$ cat config.mk
export PLATFORM = asap7
export DESIGN_NAME = muldiv_unit
export DESIGN_NICKNAME = d
export VERILOG_FILES = /design/src/rtl/muldiv_unit.sv
export SDC_FILE = /design/constraint.sdc
export NUM_CORES = 1
export LEC_CHECK = 0
export ABC_AREA = 1
export BUFFER_PORTS_ARGS = -buffer_cell BUFx4_ASAP7_75t_R
export CAP_MARGIN = 30
export CORE_MARGIN = 2
export CORE_UTILIZATION = 35
export CORNER = BC
export CTS_CLUSTER_DIAMETER = 20
export DETAILED_ROUTE_END_ITERATION = 7
export HOLD_SLACK_MARGIN = 6.0
export PLACE_DENSITY_LB_ADDON = 0.3
export SLEW_MARGIN = 30
export SYNTH_ARGS = -nofsm -noshare
export SYNTH_HDL_FRONTEND = slang
export SYNTH_SLANG_ARGS = --single-unit
$ cat constraint.sdc
# times in ps, capacitances in fF
create_clock -name clk -period 450 [get_ports clk]
set_input_delay 90 -clock clk [delete_from_list [all_inputs] [get_ports clk]]
set_output_delay 90 -clock clk [all_outputs]
set_load 2 [all_outputs]
$ cat src/rtl/muldiv_unit.sv
// muldiv_unit: iterative RV32M/RV64M multiply/divide unit.
//
// Multiply is shift-add on operand magnitudes into a 2*XLEN product,
// divide is restoring division; both take XLEN iterations, followed by one
// sign-fix cycle. Divide-by-zero and signed overflow finish at the accept edge.
//
// Optional build macro: MULDIV_OPCACHE_EN keeps the last full product (or
// quotient/remainder pair) with its operand tag, so a matching follow-up op
// (e.g. MULH after MUL, REM after DIV) completes at the accept edge.
//
// Ports:
//   clk, rst_n      clock, async active-low reset
//   flush           synchronous abort, highest priority, returns to IDLE
//   in_valid/ready  request handshake (ready only in IDLE)
//   funct3          RV M-extension operation select
//   op_a, op_b      rs1 / rs2 values
//   out_valid/ready result handshake (valid only in DONE)
//   result          selected result, held stable in DONE
module muldiv_unit #(
  parameter int XLEN = 32
) (
  input  logic            clk,
  input  logic            rst_n,
  input  logic            flush,
  input  logic            in_valid,
  output logic            in_ready,
  input  logic [2:0]      funct3,
  input  logic [XLEN-1:0] op_a,
  input  logic [XLEN-1:0] op_b,
  output logic            out_valid,
  input  logic            out_ready,
  output logic [XLEN-1:0] result
);

  localparam int CW = $clog2(XLEN);

  typedef enum logic [1:0] {IDLE, CALC, FIX, DONE} state_t;

  state_t            state, state_nxt;
  logic [CW-1:0]     cnt;
  logic [2:0]        f3;
  logic              neg_a, neg_b;
  logic [XLEN-1:0]   bsrc;       // multiplicand / divisor magnitude
  logic [2*XLEN-1:0] prod;       // mul: {hi,lo} product; div: {rem, quotient/dividend}

  // ---------------- accept-time decode ----------------
  logic            is_div_in, sgn_a_in, sgn_b_in, neg_a_in, neg_b_in;
  logic [XLEN-1:0] abs_a_in, abs_b_in;
  logic            b_zero, ovf, special;
  logic [XLEN-1:0] spec_quo, spec_rem, spec_res;

  always_comb begin
    is_div_in = funct3[2];
    // a signed: MUL, MULH, MULHSU, DIV, REM; b signed: MUL, MULH, DIV, REM
    sgn_a_in  = (funct3 == 3'b000) || (funct3 == 3'b001) || (funct3 == 3'b010) ||
                (funct3 == 3'b100) || (funct3 == 3'b110);
    sgn_b_in  = (funct3 == 3'b000) || (funct3 == 3'b001) ||
                (funct3 == 3'b100) || (funct3 == 3'b110);
    neg_a_in  = sgn_a_in & op_a[XLEN-1];
    neg_b_in  = sgn_b_in & op_b[XLEN-1];
    abs_a_in  = neg_a_in ? -op_a : op_a;
    abs_b_in  = neg_b_in ? -op_b : op_b;
    b_zero    = (op_b == '0);
    ovf       = is_div_in & sgn_b_in & (op_a == {1'b1, {(XLEN-1){1'b0}}}) & (op_b == '1);
    special   = is_div_in & (b_zero | ovf);
    spec_quo  = b_zero ? '1 : op_a;
    spec_rem  = b_zero ? op_a : '0;
    spec_res  = funct3[1] ? spec_rem : spec_quo;
  end

  // ---------------- iteration step ----------------
  logic [XLEN:0]     mul_sum, div_sh, div_diff;
  logic [2*XLEN-1:0] step_nxt;

  always_comb begin
    mul_sum  = {1'b0, prod[2*XLEN-1:XLEN]} + (prod[0] ? {1'b0, bsrc} : '0);
    div_sh   = {prod[2*XLEN-1:XLEN], prod[XLEN-1]};
    div_diff = div_sh - {1'b0, bsrc};
    if (f3[2]) begin
      // restoring: bit XLEN of the difference is the borrow
      if (div_diff[XLEN]) step_nxt = {div_sh[XLEN-1:0], prod[XLEN-2:0], 1'b0};
      else                step_nxt = {div_diff[XLEN-1:0], prod[XLEN-2:0], 1'b1};
    end else begin
      step_nxt = {mul_sum, prod[XLEN-1:1]};
    end
  end

  // ---------------- sign fix and result select ----------------
  logic [2*XLEN-1:0] prod_s, fix_cache;
  logic [XLEN-1:0]   quo_s, rem_s, fix_res;

  always_comb begin
    prod_s = (neg_a ^ neg_b) ? -prod : prod;
    quo_s  = (neg_a ^ neg_b) ? -prod[XLEN-1:0] : prod[XLEN-1:0];
    rem_s  = neg_a ? -prod[2*XLEN-1:XLEN] : prod[2*XLEN-1:XLEN];
    if (f3[2]) begin
      fix_res   = f3[1] ? rem_s : quo_s;
      fix_cache = {rem_s, quo_s};
    end else begin
      fix_res   = (f3 == 3'b000) ? prod_s[XLEN-1:0] : prod_s[2*XLEN-1:XLEN];
      fix_cache = prod_s;
    end
  end

  // ---------------- optional operand cache ----------------
  logic            hit;
  logic [XLEN-1:0] cache_sel;

`ifdef MULDIV_OPCACHE_EN
  logic              c_valid, c_sa, c_sb, c_div;
  logic [XLEN-1:0]   c_a, c_b;
  logic [2*XLEN-1:0] c_data;

  always_comb begin
    hit = c_valid && (c_a == op_a) && (c_b == op_b) && (c_sa == sgn_a_in) &&
          (c_sb == sgn_b_in) && (c_div == is_div_in);
    if (is_div_in) cache_sel = funct3[1] ? c_data[2*XLEN-1:XLEN] : c_data[XLEN-1:0];
    else           cache_sel = (funct3 == 3'b000) ? c_data[XLEN-1:0] : c_data[2*XLEN-1:XLEN];
  end

  // Tag is captured at accept with valid cleared; FIX fills data and sets valid.
  always_ff @(posedge clk or negedge rst_n) begin
    if (!rst_n) begin
      c_valid <= 1'b0;
      c_sa    <= 1'b0;
      c_sb    <= 1'b0;
      c_div   <= 1'b0;
      c_a     <= '0;
      c_b     <= '0;
      c_data  <= '0;
    end else if (flush) begin
      c_valid <= 1'b0;
    end else if (state == IDLE && in_valid) begin
      if (special || !hit) begin
        c_a     <= op_a;
        c_b     <= op_b;
        c_sa    <= sgn_a_in;
        c_sb    <= sgn_b_in;
        c_div   <= is_div_in;
        c_valid <= special;
        if (special) c_data <= {spec_rem, spec_quo};
      end
    end else if (state == FIX) begin
      c_data  <= fix_cache;
      c_valid <= 1'b1;
    end
  end
`else
  always_comb begin
    hit       = 1'b0;
    cache_sel = '0;
  end
`endif

  // ---------------- FSM ----------------
  always_ff @(posedge clk or negedge rst_n) begin
    if (!rst_n) state <= IDLE;
    else        state <= state_nxt;
  end

  always_comb begin
    state_nxt = state;
    in_ready  = (state == IDLE);
    out_valid = (state == DONE);
    case (state)
      IDLE: if (in_valid) state_nxt = (special || hit) ? DONE : CALC;
      CALC: if (cnt == CW'(XLEN-1)) state_nxt = FIX;
      FIX:  state_nxt = DONE;
      DONE: if (out_ready) state_nxt = IDLE;
      default: state_nxt = IDLE;
    endcase
    if (flush) state_nxt = IDLE;
  end

  // ---------------- datapath ----------------
  always_ff @(posedge clk or negedge rst_n) begin
    if (!rst_n) begin
      cnt    <= '0;
      f3     <= '0;
      neg_a  <= 1'b0;
      neg_b  <= 1'b0;
      bsrc   <= '0;
      prod   <= '0;
      result <= '0;
    end else if (!flush) begin
      case (state)
        IDLE: if (in_valid) begin
          f3    <= funct3;
          neg_a <= neg_a_in;
          neg_b <= neg_b_in;
          bsrc  <= abs_b_in;
          prod  <= {{XLEN{1'b0}}, abs_a_in};
          cnt   <= '0;
          if (special)  result <= spec_res;
          else if (hit) result <= cache_sel;
        end
        CALC: begin
          prod <= step_nxt;
          cnt  <= cnt + 1'b1;
        end
        FIX:  result <= fix_res;
        default: ;
      endcase
    end
  end

endmodule

$ cat asap7_excerpts/config.mk
# Excerpt of asap7/config.mk
# A value set with ?= is a default, which the design's own settings replace.
export DONT_USE_CELLS          = *x1p*_ASAP7* *xp*_ASAP7*
export DONT_USE_CELLS          += SDF* ICG*
export MIN_ROUTING_LAYER       ?= M2
export MIN_CLK_ROUTING_LAYER   ?= M4
export MAX_ROUTING_LAYER       ?= M7
$ cat asap7_excerpts/tech.lef
# Excerpt of asap7/lef/asap7_tech_1x_201209.lef
LAYER M1
  TYPE ROUTING ;
  DIRECTION VERTICAL ;
  PITCH 0.036 ;
  WIDTH 0.018 ;
END M1
LAYER M2
  TYPE ROUTING ;
  DIRECTION HORIZONTAL ;
  WIDTH 0.018 ;
  PITCH 0.045 0.036 ;
END M2
LAYER M3
  TYPE ROUTING ;
  DIRECTION VERTICAL ;
  PITCH 0.036 ;
  WIDTH 0.018 ;
END M3
LAYER M4
  TYPE ROUTING ;
  DIRECTION HORIZONTAL ;
  PITCH 0.048 ;
  WIDTH 0.024 ;
END M4
LAYER M5
  TYPE ROUTING ;
  DIRECTION VERTICAL ;
  PITCH 0.048 ;
  WIDTH 0.024 ;
END M5
LAYER M6
  TYPE ROUTING ;
  DIRECTION HORIZONTAL ;
  PITCH 0.064 ;
  WIDTH 0.032 ;
END M6
LAYER M7
  TYPE ROUTING ;
  DIRECTION VERTICAL ;
  PITCH 0.064 ;
  WIDTH 0.032 ;
  TYPE ROUTING ;
  DIRECTION VERTICAL ;
END M7
# Excerpt of asap7/lef/asap7sc7p5t_28_R_1x_220121a.lef
SITE asap7sc7p5t
  CLASS CORE ;
  SIZE 0.054 BY 0.270 ;
END asap7sc7p5t
$ cat asap7_excerpts/setRC.tcl
# Excerpt of asap7/setRC.tcl
# kohm/um and fF/um, for estimates until the routed wires are extracted.
set_layer_rc -layer M2 -resistance 4.62311E-02 -capacitance 1.84542E-01
set_layer_rc -layer M3 -resistance 3.63251E-02 -capacitance 1.53955E-01
set_layer_rc -layer M4 -resistance 2.03083E-02 -capacitance 1.89434E-01
set_layer_rc -layer M5 -resistance 1.93005E-02 -capacitance 1.71593E-01
set_layer_rc -layer M6 -resistance 1.18619E-02 -capacitance 1.76146E-01
set_layer_rc -layer M7 -resistance 1.25311E-02 -capacitance 1.47030E-01
set_wire_rc -signal -resistance 3.23151E-02 -capacitance 1.73323E-01
set_wire_rc -clock -resistance 5.13971E-02 -capacitance 1.44549E-01
$ cat asap7_excerpts/cells.lib
/* An excerpt, not the whole library; the values are those that the flow read. It holds, for a
   selection of cell families, the type with the most instances after synthesis (run 1). Some cells
   of the worst setup path after layout (run 1) are included. Delay tables are given for some arcs
   of that path, cut to the rows and columns near its slews and loads. Further tables are examples,
   with their first few index points only. Units and nominal conditions, the same in each file, are
   given once. Everything else is left out. */
/* asap7/lib/NLDM/asap7sc7p5t_AO_RVT_FF_nldm_211120.lib.gz */
library (asap7sc7p5t_AO_RVT_FF_nldm_211120) {
  delay_model : table_lookup;
  capacitive_load_unit (1,ff);
  leakage_power_unit : "1pW";
  time_unit : "1ps";
  voltage_unit : "1V";
  nom_temperature : 0;
  nom_voltage : 0.77;
  operating_conditions (PVT_0P77V_0C) {
    process : 1;
    temperature : 0;
    voltage : 0.77;
  }
  power_lut_template (power_template_7x7_x1) {
    variable_1 : input_transition_time;
    variable_2 : total_output_net_capacitance;
  }
  cell (AOI21x1_ASAP7_75t_R) {
    area : 0.11664;
    leakage_power () {
      value : 80.7926;
    }
    pin (Y) {
      direction : output;
      function : "(!A1 * !B) + (!A2 * !B)";
      max_capacitance : 23.04;
      internal_power () {
        related_pin : "B";
        when : "(!A1 * !A2)";
        rise_power (power_template_7x7_x1) {
          index_1 ("5, 10, 20");
          index_2 ("0.36, 0.72");
          values ( \
            "0.3248, 0.329582", \
            "0.319334, 0.321987", \
            "0.323579, 0.324528" \
          );
        }
      }
    }
    pin (A1) {
      direction : input;
      capacitance : 1.23979;
      rise_capacitance : 1.22328;
      fall_capacitance : 1.23979;
    }
    pin (A2) {
      direction : input;
      capacitance : 1.08977;
      rise_capacitance : 1.08884;
      fall_capacitance : 1.08977;
    }
    pin (B) {
      direction : input;
      capacitance : 1.24162;
      rise_capacitance : 1.24162;
      fall_capacitance : 1.23913;
    }
  }
}
/* asap7/lib/NLDM/asap7sc7p5t_INVBUF_RVT_FF_nldm_220122.lib.gz */
library (asap7sc7p5t_INVBUF_RVT_FF_nldm_211120) {
  lu_table_template (delay_template_7x7_x1) {
    variable_1 : input_net_transition;
    variable_2 : total_output_net_capacitance;
  }
  cell (INVx1_ASAP7_75t_R) {
    area : 0.04374;
    leakage_power () {
      value : 32.6162;
    }
    pin (Y) {
      direction : output;
      function : "!A";
      max_capacitance : 46.08;
    }
    pin (A) {
      direction : input;
      capacitance : 0.683716;
      rise_capacitance : 0.683678;
      fall_capacitance : 0.683716;
    }
  }
  cell (INVx3_ASAP7_75t_R) {
    area : 0.0729;
    pin (Y) {
      direction : output;
      function : "!A";
      max_capacitance : 92.16;
      timing () {
        related_pin : "A";
        timing_sense : negative_unate;
        timing_type : combinational;
        cell_rise (delay_template_7x7_x1) {
          index_1 ("5, 10, 20, 40, 80");
          index_2 ("1.44, 2.88, 5.76");
          values ( \
            "4.33433, 5.65107, 8.23892", \
            "5.52383, 7.24391, 9.95335", \
            "7.22276, 9.47072, 13.0249", \
            "9.57215, 12.661, 17.4437", \
            "12.9264, 17.0005, 23.4641" \
          );
        }
      }
    }
    pin (A) {
      direction : input;
      capacitance : 1.95945;
      rise_capacitance : 1.95867;
      fall_capacitance : 1.95945;
    }
  }
}
/* asap7/lib/NLDM/asap7sc7p5t_OA_RVT_FF_nldm_211120.lib.gz */
library (asap7sc7p5t_OA_RVT_FF_nldm_211120) {
  lu_table_template (delay_template_7x7_x1) {
    variable_1 : input_net_transition;
    variable_2 : total_output_net_capacitance;
  }
  cell (OAI21x1_ASAP7_75t_R) {
    area : 0.11664;
    pin (Y) {
      direction : output;
      function : "(!A1 * !A2) + (!B)";
      max_capacitance : 46.08;
      timing () {
        related_pin : "A2";
        timing_sense : negative_unate;
        timing_type : combinational;
        cell_fall (delay_template_7x7_x1) {
          index_1 ("5, 10, 20, 40, 80, 160");
          index_2 ("0.72, 1.44, 2.88");
          values ( \
            "6.1407, 7.62529, 10.5357", \
            "7.03989, 8.62288, 11.5487", \
            "8.36556, 10.1542, 13.3661", \
            "10.1684, 12.3779, 16.1787", \
            "12.2802, 15.118, 19.957", \
            "14.4928, 18.3007, 24.6923" \
          );
        }
      }
    }
    pin (A1) {
      direction : input;
      capacitance : 1.23921;
      rise_capacitance : 1.23921;
      fall_capacitance : 1.22492;
    }
    pin (A2) {
      direction : input;
      capacitance : 1.07892;
      rise_capacitance : 1.07761;
      fall_capacitance : 1.07892;
    }
    pin (B) {
      direction : input;
      capacitance : 1.37889;
      rise_capacitance : 1.37827;
      fall_capacitance : 1.37889;
    }
  }
}
/* asap7/lib/NLDM/asap7sc7p5t_SIMPLE_RVT_FF_nldm_211120.lib.gz */
library (asap7sc7p5t_SIMPLE_RVT_FF_nldm_250407) {
  lu_table_template (delay_template_7x7) {
    variable_1 : input_net_transition;
    variable_2 : total_output_net_capacitance;
  }
  power_lut_template (power_template_7x7) {
    variable_1 : input_transition_time;
    variable_2 : total_output_net_capacitance;
  }
  cell (NAND2x1_ASAP7_75t_R) {
    area : 0.08748;
    cell_leakage_power : 73.0228;
    leakage_power () {
      value : 73.0228;
    }
    pin (Y) {
      direction : output;
      function : "(!A) + (!B)";
      max_capacitance : 46.08;
      timing () {
        related_pin : "B";
        timing_sense : negative_unate;
        timing_type : combinational;
        cell_rise (delay_template_7x7) {
          index_1 ("5, 10, 20, 40");
          index_2 ("0.72, 1.44");
          values ( \
            "6.22961, 8.31209", \
            "7.80387, 9.91639", \
            "10.0462, 12.84", \
            "13.3297, 16.99" \
          );
        }
      }
      internal_power () {
        related_pin : "B";
        rise_power (power_template_7x7) {
          index_1 ("5, 10, 20");
          index_2 ("0.72, 1.44");
          values ( \
            "0.258992, 0.283162", \
            "0.236216, 0.257186", \
            "0.228164, 0.240709" \
          );
        }
      }
    }
    pin (A) {
      direction : input;
      capacitance : 1.07898;
      rise_capacitance : 1.07898;
      fall_capacitance : 1.04531;
    }
    pin (B) {
      direction : input;
      capacitance : 1.08055;
      rise_capacitance : 1.07894;
      fall_capacitance : 1.08055;
    }
  }
  cell (NOR2x1_ASAP7_75t_R) {
    area : 0.08748;
    cell_leakage_power : 45.8729;
    leakage_power () {
      value : 45.8729;
    }
    pin (Y) {
      direction : output;
      function : "(!A * !B)";
      max_capacitance : 46.08;
      timing () {
        related_pin : "B";
        timing_sense : negative_unate;
        timing_type : combinational;
        cell_rise (delay_template_7x7) {
          index_1 ("20, 40");
          index_2 ("0.72, 1.44, 2.88");
          values ( \
            "9.11875, 11.9025, 16.3684", \
            "11.4874, 15.1058, 20.9371" \
          );
        }
      }
    }
    pin (A) {
      direction : input;
      capacitance : 1.08944;
      rise_capacitance : 1.05275;
      fall_capacitance : 1.08944;
    }
    pin (B) {
      direction : input;
      capacitance : 1.10419;
      rise_capacitance : 1.10419;
      fall_capacitance : 1.10223;
    }
  }
}
/* asap7/lib/NLDM/asap7sc7p5t_SEQ_RVT_FF_nldm_220123.lib */
library (asap7sc7p5t_SEQ_RVT_FF_nldm_220123) {
  lu_table_template (delay_template_7x7) {
    variable_1 : input_net_transition;
    variable_2 : total_output_net_capacitance;
  }
  cell (DFFASRHQNx1_ASAP7_75t_R) {
    area : 0.37908;
    pin (QN) {
      direction : output;
      function : "IQN";
      max_capacitance : 46.08;
      timing () {
        related_pin : "CLK";
        timing_sense : non_unate;
        timing_type : rising_edge;
        cell_fall (delay_template_7x7) {
          index_1 ("10, 20, 40");
          index_2 ("11.52, 23.04");
          values ( \
            "73.4601, 101.169", \
            "76.2625, 103.966", \
            "80.4174, 108.155" \
          );
        }
      }
    }
    pin (CLK) {
      direction : input;
      capacitance : 0.503152;
      rise_capacitance : 0.503152;
      fall_capacitance : 0.502958;
    }
    pin (D) {
      direction : input;
      capacitance : 0.623429;
      rise_capacitance : 0.623429;
      fall_capacitance : 0.620511;
    }
    pin (RESETN) {
      direction : input;
      capacitance : 0.802909;
      rise_capacitance : 0.802909;
      fall_capacitance : 0.800303;
    }
    pin (SETN) {
      direction : input;
      capacitance : 1.16446;
      rise_capacitance : 1.16211;
      fall_capacitance : 1.16446;
    }
    ff (IQN,IQNN) {
      clear : "!SETN";
      clocked_on : "CLK";
      next_state : "!D";
      preset : "!RESETN";
    }
  }
}
Cells and area after synthesis (run 1), for the excerpt's cell types

Cells by type:

| library cell                  | count | total area (um2) |
|---|---|---|
| NAND2x1                       | 354   | 30.968 |
| INVx1                         | 352   | 15.396 |
| NOR2x1                        | 340   | 29.743 |
| AOI21x1                       | 332   | 38.724 |
| OAI21x1                       | 258   | 30.093 |
| DFFASRHQNx1                   | 140   | 53.071 |
| INVx3                         | 3     | 0.219 |
| types not in the excerpt (35) | 1139  | 121.816 |
| all cells                     | 2918  | 320.031 |

Cell delays on the worst setup path of the routed design (run 1)

Loads are pin plus wire capacitance. Wire resistance can move a delay away from a plain table lookup.

Kind: register -> register
Clock arrival at the launching flip-flop: 64.1 ps

Arcs:

| library cell | pins    | transitions | wire delay to the input (ps) | input slew (ps) | load (fF) | arc delay (ps) | output arrival (ps) |
|---|---|---|---|---|---|---|---|
| DFFASRHQNx1  | CLK->QN | rise->fall  | 0.0                          | 10.4            | 12.84     | 75.5           | 139.6 |
| INVx3        | A->Y    | fall->rise  | 1.9                          | 77.8            | 5.26      | 21.9           | 163.3 |
| NAND2x1      | B->Y    | rise->fall  | 0.4                          | 27.7            | 2.46      | 13.8           | 177.5 |
| NAND2x1      | A->Y    | fall->rise  | 0.2                          | 19.9            | 4.91      | 24.0           | 201.7 |
| NOR2x2       | B->Y    | rise->fall  | 0.4                          | 36.1            | 5.51      | 18.2           | 220.3 |
| NAND2x2      | B->Y    | fall->rise  | 1.3                          | 23.8            | 3.62      | 14.9           | 236.5 |
| NOR2x2       | B->Y    | rise->fall  | 0.2                          | 17.6            | 4.55      | 13.2           | 249.9 |
| INVx3        | A->Y    | fall->rise  | 0.3                          | 18.1            | 2.48      | 8.4            | 258.6 |
| NOR2x1       | B->Y    | rise->fall  | 0.2                          | 10.1            | 1.44      | 9.0            | 267.8 |
| OAI21x1      | B->Y    | fall->rise  | 0.1                          | 14.9            | 3.00      | 10.7           | 278.6 |
| NAND3x1      | A->Y    | rise->fall  | 0.5                          | 25.1            | 4.04      | 17.2           | 296.3 |
| NAND2x2      | B->Y    | fall->rise  | 0.2                          | 30.2            | 42.96     | 65.1           | 361.6 |
| OAI21x1      | A2->Y   | rise->fall  | 12.4                         | 150.0           | 1.28      | 17.1           | 391.0 |
| NOR2x1       | B->Y    | fall->rise  | 0.1                          | 27.2            | 1.24      | 12.2           | 403.3 |
| OAI21x1      | A2->Y   | rise->fall  | 0.1                          | 15.5            | 1.15      | 8.8            | 412.2 |
| NAND2x1      | B->Y    | fall->rise  | 0.1                          | 18.7            | 0.66      | 9.5            | 421.8 |

Arrival time: 421.8 ps
Data required time: 499.8 ps
Setup slack: 78.0 ps

==> metrics, run 1 <==
status=complete, no violations; Yosys reg bits=140; DR iter-0 viols=approximately 450; Slew @ Worst Pin=between 200 and 250 ps; via count=25700; core area=905 um^2; initial core utilization=between 30 and 40%; worst r2r path cells=15; synth warn=1; setup total negative slack=0 ps; Routed M2 length=3990 um; CP Max Fanout=32; HPWL Detailed=7960 um; worst hold path class=input port to async pin; share of layout cells above drive strength 1=around 23%; Num CTS Buffers=17; main combinational cell family by area after synthesis=compound AO/OA/AOI/OAI gates; CP max stage delay=approximately 76 ps; Rel. slew slack=36.5%; CTS tree=built; max-slew violation count=0; crit-path cells=INVx3 -> NAND2x1 -> NAND2x1 -> NOR2x2 -> NAND2x2 -> NOR2x2 -> INVx3 -> NOR2x1 -> OAI21x1 -> NAND3x1 -> NAND2x2 -> OAI21x1 -> NOR2x1 -> OAI21x1 -> NAND2x1; GRT Total Usage=under 10%; diodes inserted=0; post-synthesis xor/xnor area fraction=a little over 8%; routed wl M3=4490 um; num ports=106; via/cell ratio=7.67; Filler Cell Count=around 4900; clock sinks=140; clk slew on worst S/H paths=11 ps; post-DR wirelength/cell=2.91 um; TritonRoute pass-1 iters=4; Critical Path Sink Type=flop; final setup fails=0; simple-gate portion of the synthesized area=between 30% and 40%; adder-cell share of the synthesized area=0.374%; sequential cell area=53.1 um^2; design area=342 um^2; Root Buffer=BUFx8; max frequency=roughly 2700 MHz; final worst path period need=around 370 ps; async set or reset register ratio after synthesis=100%; Post-CTS Setup Bufs=0; hold buffer count at CTS=0; Clock Skews=16.4 ps; wirelength, routed=9750 um; die area=1170 um^2; Main synth FF type=DFFASRHQNx1; period utilization=between 80% and 90%; pin count of the biggest net entering global routing=101; Hold Vio Cnt, Final=0; Multi-input gate area=between 200 and 250 um^2; synth unique cells=42; synthesized area=320 um^2; first-pass GRT wire length=14000 um; Post-route DRC=0; Area after DPL=335 um^2; Crit Path Category=flop to flop; Nets=3133; final global-route overflow total=0; # port buffers=105; H-tree depth=4; Seq/Total Area, Yosys=16.6%; antenna viol nets, final=0; Longest Clk Path Bufs=2; commonest cells after routing, fill and taps aside=NAND2x1, INVx1, NOR2x1, AOI21x1, OAI21x1; DR WL M4=between 1000 and 1500 um; RSZ-0062 raised after global routing=no; commonest non-fill, non-tap cell in the layout=NAND2x1; Max Cap Viol=0; RD Place Congestion=0.635; crit start category=flop; CP required=roughly 500 ps; Pwr Density=between 20000 and 30000 nW/um^2; Critical Path Slowest Stage Cell=DFFASRHQNx1; data arrival time of the critical path=422 ps; Layout area overhead=6.84%; Resized cells post-CTS=0; Post-Syn Area per Cell=0.110 um^2; Mapped Cells=2918; complex-gate fraction of the synthesized area=34.2%; Lkg Pwr=203 nW; vias in the first global route=roughly 22000; worst vdd ir=0.00711 V; worst skew pair latency=74 ps; Rows=111; Chip Height=34.2 um; die width=between 30 and 40 um
layer usage:
metal  track usage, %  vias to the layer above  share of wire, %
M6                  0                        0                 0
M5               1.47                        0               1.9
M2               24.2                    14400                41
M4               3.27                      116                11
M1                  -                     9608                 -
M7                  0                        -                 0
M3               18.5                     1555                46
where the power goes:
part / switching (mW) / internal (mW) / total (mW)
Combinational: 4.13 / 2.81 / 6.94
Sequential: 0.425 / 0.769 / 1.19
Clock: 0.250 / 0.393 / 0.642
cell type report:
cell class                      count  area share [%]
Multi-Input combinational cell   2229            68.7
Sequential cell                   140            15.5
Inverter                          378            5.00
Timing Repair Buffer              153            4.50
Tap cell                          278            2.37
Tie cell                          140            1.79
Clock buffer                       21            1.71
Clock inverter                     11           0.358
cell families after synthesis:
kind of cell | count (synthesis)
AOI/OAI and AO/OA | 1011
xor gates and xnor gates | 165
adders and majority gates | 8
buffers and inverters | 548
DFF | 140
other | 1
and+or+nand+nor | 1045
per-stage QoR:
stage | power (mW) | hold WS [ps] | utilization [%] | std cells | setup slack [ps]
5_1_grt | 9.07 | 24.7 | 37.8 | 3350 | 65.5
4_1_cts | 8.71 | 29.7 | 37.8 | 3350 | 86.6
2_1_floorplan | 7.21 | 38.4 | - | 3057 | 147
3_5_place_dp | 8.06 | 39.9 | 37.0 | 3318 | 66.0
6_report | 8.78 | 25.0 | 37.8 | 3350 | 78.0
3_3_place_gp | 8.05 | 39.4 | 37.0 | 3318 | 64.9
registers in the layout, indices dropped and copies added (netlist names):
signal	count
result	32
cnt	5
neg_b	1
state	2
prod	64
f3	3
neg_a	1
bsrc	32
cell usage after synthesis (2+ instances only):
cell / instances / area (um^2)
XOR2x2: 120 / 19.2
AND5x1: 3 / 0.350
AND3x1: 72 / 6.30
INVx3: 3 / 0.219
NAND3x1: 41 / 6.58
BUFx6f: 24 / 3.50
MAJx2: 6 / 0.787
AO22x1: 4 / 0.525
NOR2x1: 340 / 29.7
BUFx3: 19 / 1.66
FAx1: 2 / 0.408
OAI21x1: 258 / 30.1
BUFx4f: 9 / 1.05
OA21x2: 131 / 13.4
OR4x1: 8 / 0.816
NOR3x2: 2 / 0.583
NOR2x2: 13 / 1.90
OA211x2: 10 / 1.17
OR3x1: 18 / 1.57
BUFx2: 118 / 8.60
AOI211x1: 5 / 0.875
AO21x1: 255 / 22.3
NAND2x2: 18 / 2.62
INVx2: 21 / 1.22
XNOR2x2: 36 / 5.77
OR2x2: 17 / 1.49
DFFASRHQNx1: 140 / 53.1
XNOR2x1: 8 / 1.40
AND2x2: 125 / 10.9
INVx1: 352 / 15.4
NAND2x1: 354 / 31.0
AND4x1: 23 / 2.35
AOI22x1: 13 / 1.90
NOR3x1: 10 / 1.60
OAI22x1: 2 / 0.292
AOI21x1: 332 / 38.7
path summary, 6_finish.rpt:
kind / startpoint / endpoint / slack, ps
max: prod[57] / prod[49] / 78
min: rst_n / result[20] / 25
max reg2reg: prod[57] / prod[49] / 78
min reg2reg: cnt[1] / cnt[1] / 40
max in group asynchronous: rst_n / bsrc[19] / 319
min in group clk: cnt[1] / cnt[1] / 40
worst max-delay path, delay by kind of cell (launching register included):
kind | cells | cell delay [ps]
simple gates | 10 | 197
flops | 1 | 76
compound gates | 3 | 36
buf+inv | 2 | 30
Power figures use the tool's default switching activity.
==> run 2: changes to the inputs <==
--- a/config.mk
+++ b/config.mk
@@ -5,7 +5,7 @@
 export SDC_FILE = /design/constraint.sdc
 export NUM_CORES = 1
 export LEC_CHECK = 0
-export ABC_AREA = 1
+export ABC_AREA = 0
 export BUFFER_PORTS_ARGS = -buffer_cell BUFx4_ASAP7_75t_R
 export CAP_MARGIN = 30
 export CORE_MARGIN = 2
==> constraint.sdc (replaced) <==
# times in ps, capacitances in fF
create_clock -name clk -period 380 [get_ports clk]
set_input_delay 76 -clock clk [delete_from_list [all_inputs] [get_ports clk]]
set_output_delay 76 -clock clk [all_outputs]
set_load 2 [all_outputs]
==> run 2 against run 1 <==
Critical path depth decreased by 1. Combinational power decreased by 23%. Register-to-register slack got worse by 61 ps. Cell area decreased by 12%. First-iteration DRC count increased by 35%. Synthesized cell count decreased by 24%. Global-route usage decreased by 0.31 points.
==> metrics, run 2 <==
Largest regs=prod: 64 flops, bsrc: 32 flops, result: 32 flops; number of flip-flops in the largest register=64; CP required=between 400 and 500 ps; Rows=101; most frequent cells after synthesis=AO21x1, XNOR2x2, BUFx2, AND2x2, INVx1; share of layout cells above drive strength 1=45.6%; CP Max Fanout=16; worst r2r path cells=12; Main synth FF type=DFFASRHQNx1; commonest non-fill, non-tap cell in the layout=AO21x1; CTS tree=built; CP dominant cell by count=OR5x1; crit-path leading delay family=simple AND/OR/NAND/NOR gates; worst vdd ir=0.00910 V; Post-route DRC=0; DR iter-0 viols=604; HPWL Detailed=6420 um; Crit Path Category=input port to flop; worst skew pair latency=approximately 64 ps; core area=748 um^2; worst hold path class=input port to flop; Critical Path Slowest Stage Cell=OR5x1; Buf/Inv on CP=3; RR Startpoint=prod[32]; period utilization=96.1%; TritonRoute pass-1 iters=4; antenna viol nets, final=0; leading area contributor after synthesis=DFFASRHQNx1; Worst Hold End=state[1]; Layout area overhead=13.2%; Rel. slew slack=47.1%; Clock Skews=6.64 ps; Yosys reg bits=140; hold buffer count at CTS=0; commonest cells after routing, fill and taps aside=AO21x1, XNOR2x2, AND2x2, INVx1, BUFx3; die area=993 um^2; crit-path cells=BUFx4 -> OR5x1 -> OR4x1 -> OR4x1 -> OR2x2 -> OR5x1 -> OR5x1 -> BUFx3 -> NAND2x1 -> BUFx6f -> AO21x1 -> NAND2x1 -> OA211x2 -> AOI21x1; HP Start=flush; post-DR wirelength/cell=2.95 um; CP max stage delay=42 ps; final global-route overflow total=0; wirelength, routed=between 8000 and 9000 um; flop-to-flop setup slack=about 17 ps; initial core utilization=35.4%; async set or reset register ratio after synthesis=100%; Yosys top cell area share=~20%; synth unique cells=42; pin count of the biggest net entering global routing=69; Lkg Pwr=203 nW; RSZ-0062 raised after global routing=no; vias in the first global route=slightly below 20000; max-slew violation count=0; RR Endpoint=prod[55]; # port buffers=105; Synth area leaders=DFFASRHQNx1, XNOR2x2, AO21x1, OA21x2, AND2x2; final setup fails=0; clk slew on worst S/H paths=~12 ps; first-pass GRT wire length=11700 um; data arrival time of the critical path=407 ps; Chip Height=between 30 and 40 um; Critical Path Sink Type=flop; Max Cap Viol=0; Longest Clk Path Bufs=2; clock sinks=140; most numerous cell in the Yosys netlist=AO21x1; status=complete, no violations; final worst path period need=about 370 ps; Biggest register=prod; final core occ=40.1%; Slew @ Worst Pin=169 ps; Post-Place Cells=~2700; setup total negative slack=0 ps; GRT Total Usage=9.44%; via/cell ratio=8.27; Seq/Total Area, Yosys=20.0%; crit start category=input port; RD Place Congestion=0.600; Root Buffer=BUFx8; Hold Vio Cnt, Final=0; non-filler cells, final=2731; Mapped Cells=2210; Pwr Density=between 20000 and 25000 nW/um^2; H-tree depth=4; via count=22600; critical path depth in cells=14; num ports=about 110; die width=31.5 um; max frequency=between 2000 and 3000 MHz; Hold Path Stages=2; Nets=2540; diodes inserted=0; synth warn=1; Post-Syn Area per Cell=0.120 um^2; Num CTS Buffers=17; synthesized area=265 um^2
[run 2: stage by stage]
step	hold slack, ps	worst slack (ps)	total power, mW	area, um^2
2_1_floorplan	37.2	-15.9	5.61	272
3_3_place_gp	39.9	-40.0	6.40	292
3_5_place_dp	39.5	-40.6	6.43	292
4_1_cts	18.7	10.6	7.26	300
5_1_grt	20.5	6.05	7.51	300
6_report	23.0	14.8	7.29	300
[run 2: worst max-delay path by stage]
| stage | from | to |
|---|---|---|
| after floorplan | prod[0] | prod[57] |
| after global placement | op_b[1] | result[12] |
| after detailed placement | op_b[1] | result[14] |
| after CTS | prod[0] | prod[61] |
| after global routing | prod[32] | prod[38] |
| final | op_b[1] | result[14] |
[run 2: what timing repair did]
| item | 4_1_cts | 5_1_grt |
|---|---|---|
| setup buffers | 0 | 1 |
| resized for setup | 0 | 0 |
| setup endpoints to repair | 0 | 2 |
[run 2: cell type report]
| class | count | area [um^2] |
|---|---|---|
| multi-input cells | 1740 | 192 |
| repair buffers | 276 | 27.0 |
| tie cells | 140 | 6.12 |
| well taps | 253 | 7.38 |
| clock buffers | 25 | 7.00 |
| flip-flops and latches | 140 | 53.1 |
| inverters | 151 | 6.62 |
| clock inverters | 6 | 0.539 |
| fillers | 3812 | 448 |
[run 2: routing by layer]
layer | GRT usage, % | routed length [um] | vias up
M1 | - | - | 8122
M2 | 22.7 | 3170 | 12900
M3 | 18.9 | 3900 | 1487
M4 | 2.42 | 814 | 100
M5 | 1.86 | 165 | 0
M6 | 0 | 0 | 0
M7 | 0 | 0 | -
[run 2: cell families after synthesis]
logic type / share of synthesized area, %
adder cells (fa/ha/maj): 2.43
AND/OR/NAND/NOR: 23.9
buffers and inverters: 7.43
AO/OA/AOI/OAI: 28.2
other: 0.0165
XOR/XNOR: 18.0
flip-flops: 20.0
[run 2: where the power goes]
group / leakage [nW] / switching, mW / internal, mW / total, mW
clock network: 7.38 / 0.278 / 0.536 / 0.814
logic: 179 / 2.41 / 2.96 / 5.37
registers: 16.0 / 0.303 / 0.812 / 1.11
total: 203 / 2.99 / 4.30 / 7.29
==> run 3: changes to the inputs <==
==> constraint.sdc (replaced) <==
# times in ps, capacitances in fF
create_clock -name clk -period 380 [get_ports clk]
set_input_delay 19 -clock clk [delete_from_list [all_inputs] [get_ports clk]]
set_output_delay 19 -clock clk [all_outputs]
set_load 2 [all_outputs]
==> run 3 against run 2 <==
Critical path depth is 3 lower. Utilization is 0.71 points higher. Clock skew is 3.3 ps higher. Die area stayed put. Largest power group unchanged.
==> metrics, run 3 (same netlist as run 2, synthesis figures left out) <==
Max Cap Viol=0; die width=31.5 um; core area=748 um^2; die area=about 990 um^2; Pwr Density=23800 nW/um^2; Layout area overhead=15.2%; Slew @ Worst Pin=a little under 300 ps; vias in the first global route=slightly below 20000; final worst path period need=about 370 ps; Clock Skews=9.98 ps; data arrival time of the critical path=422 ps; via count=22800; worst hold slack=8.47 ps; TritonRoute pass-1 iters=5; Num CTS Buffers=17; Post-Place Cells=2667; Post-route DRC=0; commonest non-fill, non-tap cell in the layout=AO21x1; Chip Height=31.5 um; clk slew on worst S/H paths=12 ps; Final Power=approximately 7.3 mW; status=complete, no violations; num ports=106; Crit Path Category=flop to flop; non-filler cells, final=2819; combinational share of power=about three quarters; H-tree depth=4; crit start category=flop; first-pass GRT wire length=11800 um; number of flip-flops in the largest register=64; max frequency=2710 MHz; RD Place Congestion=0.611; worst r2r path cells=11; flop-to-flop setup slack=12 ps; worst skew pair latency=67 ps; # port buffers=approximately 110; share of layout cells above drive strength 1=47.5%; Rel. slew slack=9.73%; Rows=101; Top Metal Used=M5; routed wl M3=3890 um; Critical Path Sink Type=flop; Root Buffer=BUFx8; Nets=between 2000 and 3000; DR WL M4=844 um; Sw Share=41.7%; period utilization=96.9%; post-DR wirelength/cell=2.88 um; final setup margin=between 10 and 15 ps; Longest Clk Path Bufs=2; via/cell ratio=8.07; CP required=around 430 ps; final global-route overflow total=0; Sequential Power Share=about 15%; NetSw=3.03 mW; antenna viol nets, final=0; Routed M2 length=3240 um; RSZ-0062 raised after global routing=no; max-slew violation count=0; wirelength, routed=just over 8000 um; RR Endpoint=prod[32]; DR iter-0 viols=525; CTS tree=built; HPWL Detailed=6360 um; Biggest register=prod; commonest cells after routing, fill and taps aside=AO21x1, XNOR2x2, AND2x2, INVx1; worst vdd ir=~0.01 V; crit path to=prod[32]; crit path launch=prod[41]; GRT Total Usage=9.50%; final setup fails=0; worst hold path class=input port to flop; post-place setup slack=-6.62 ps; Largest regs=prod: 64 flops, bsrc: 32 flops, result: 32 flops; Area after DPL=between 200 and 300 um^2; power share of the clock group=between 10% and 20%; diodes inserted=0; RR Startpoint=prod[41]; initial core utilization=35.4%; clock sinks=140; design area=around 310 um^2; Lkg Pwr=a little over 200 nW; Hold Vio Cnt, Final=0; pin count of the biggest net entering global routing=75; Int Pwr=4.23 mW; CP Max Fanout=12
-- run 3: critical path, stage by stage, from the launching register on --
cell	delay, ps
DFFASRHQNx1	67
XNOR2x2	34
AND2x2	17
AO32x1	26
AOI221x1	25
AOI211x1	25
OR3x1	25
XNOR2x2	35
BUFx6f	23
AND2x2	18
XNOR2x2	24
AO222x2	29
-- run 3: per-stage QoR --
| step | utilization (%) | setup TNS [ps] |
|---|---|---|
| after detailed placement | 38.6 | -55.1 |
| after CTS | 40.6 | 0 |
| after floorplan | - | -66.3 |
| final | 40.8 | 0 |
| after global routing | 40.8 | 0 |
| after global placement | 38.6 | -29.0 |
-- run 3: timing repair --
action	CTS	global route
resized for setup	0	1
endpoints found under the setup margin	0	2
setup buffers	0	2
hold buffers	112	4
hold endpoints to repair	145	4
-- run 3: layout make-up --
class                      instances  area [um^2]
multi-input combinational       1740          192
inverter                         151         6.63
timing repair buffer             363         32.9
clock buffer                      18         5.54
fill                            3729          443
clock inverter                    14         1.31
tap                              253         7.38
tie                              140         6.12
sequential                       140         53.1
-- run 3: per-layer routing --
layer  track usage, %  vias to the layer above
M7                  0                        -
M6                  0                        0
M5               1.65                        0
M4               2.35                      105
M3               19.0                     1573
M2               23.1                    12800
M1                  -                     8297
-- run 3: worst min path at each step --
stage               depth (start not counted)      from        to  slack [ps]
finish                                      5  op_a[21]  prod[21]           8
global route                                5  op_a[20]  prod[20]           7
CTS                                         5  op_a[30]  prod[30]           6
detailed placement                          2     flush  state[1]          32
global placement                            2     flush  state[1]          32
floorplan                                   0     rst_n   bsrc[0]           2
-- run 3: power by group through the flow --
stage | registers [mW] | clock network [mW] | logic, mW
finish | 1.10 | 0.745 | 5.43
global route | 1.11 | 0.774 | 5.58
CTS | 1.10 | 0.755 | 5.35
detailed placement | 1.10 | 0 | 5.32
global placement | 1.10 | 0 | 5.29
floorplan | 0.983 | 0 | 4.62
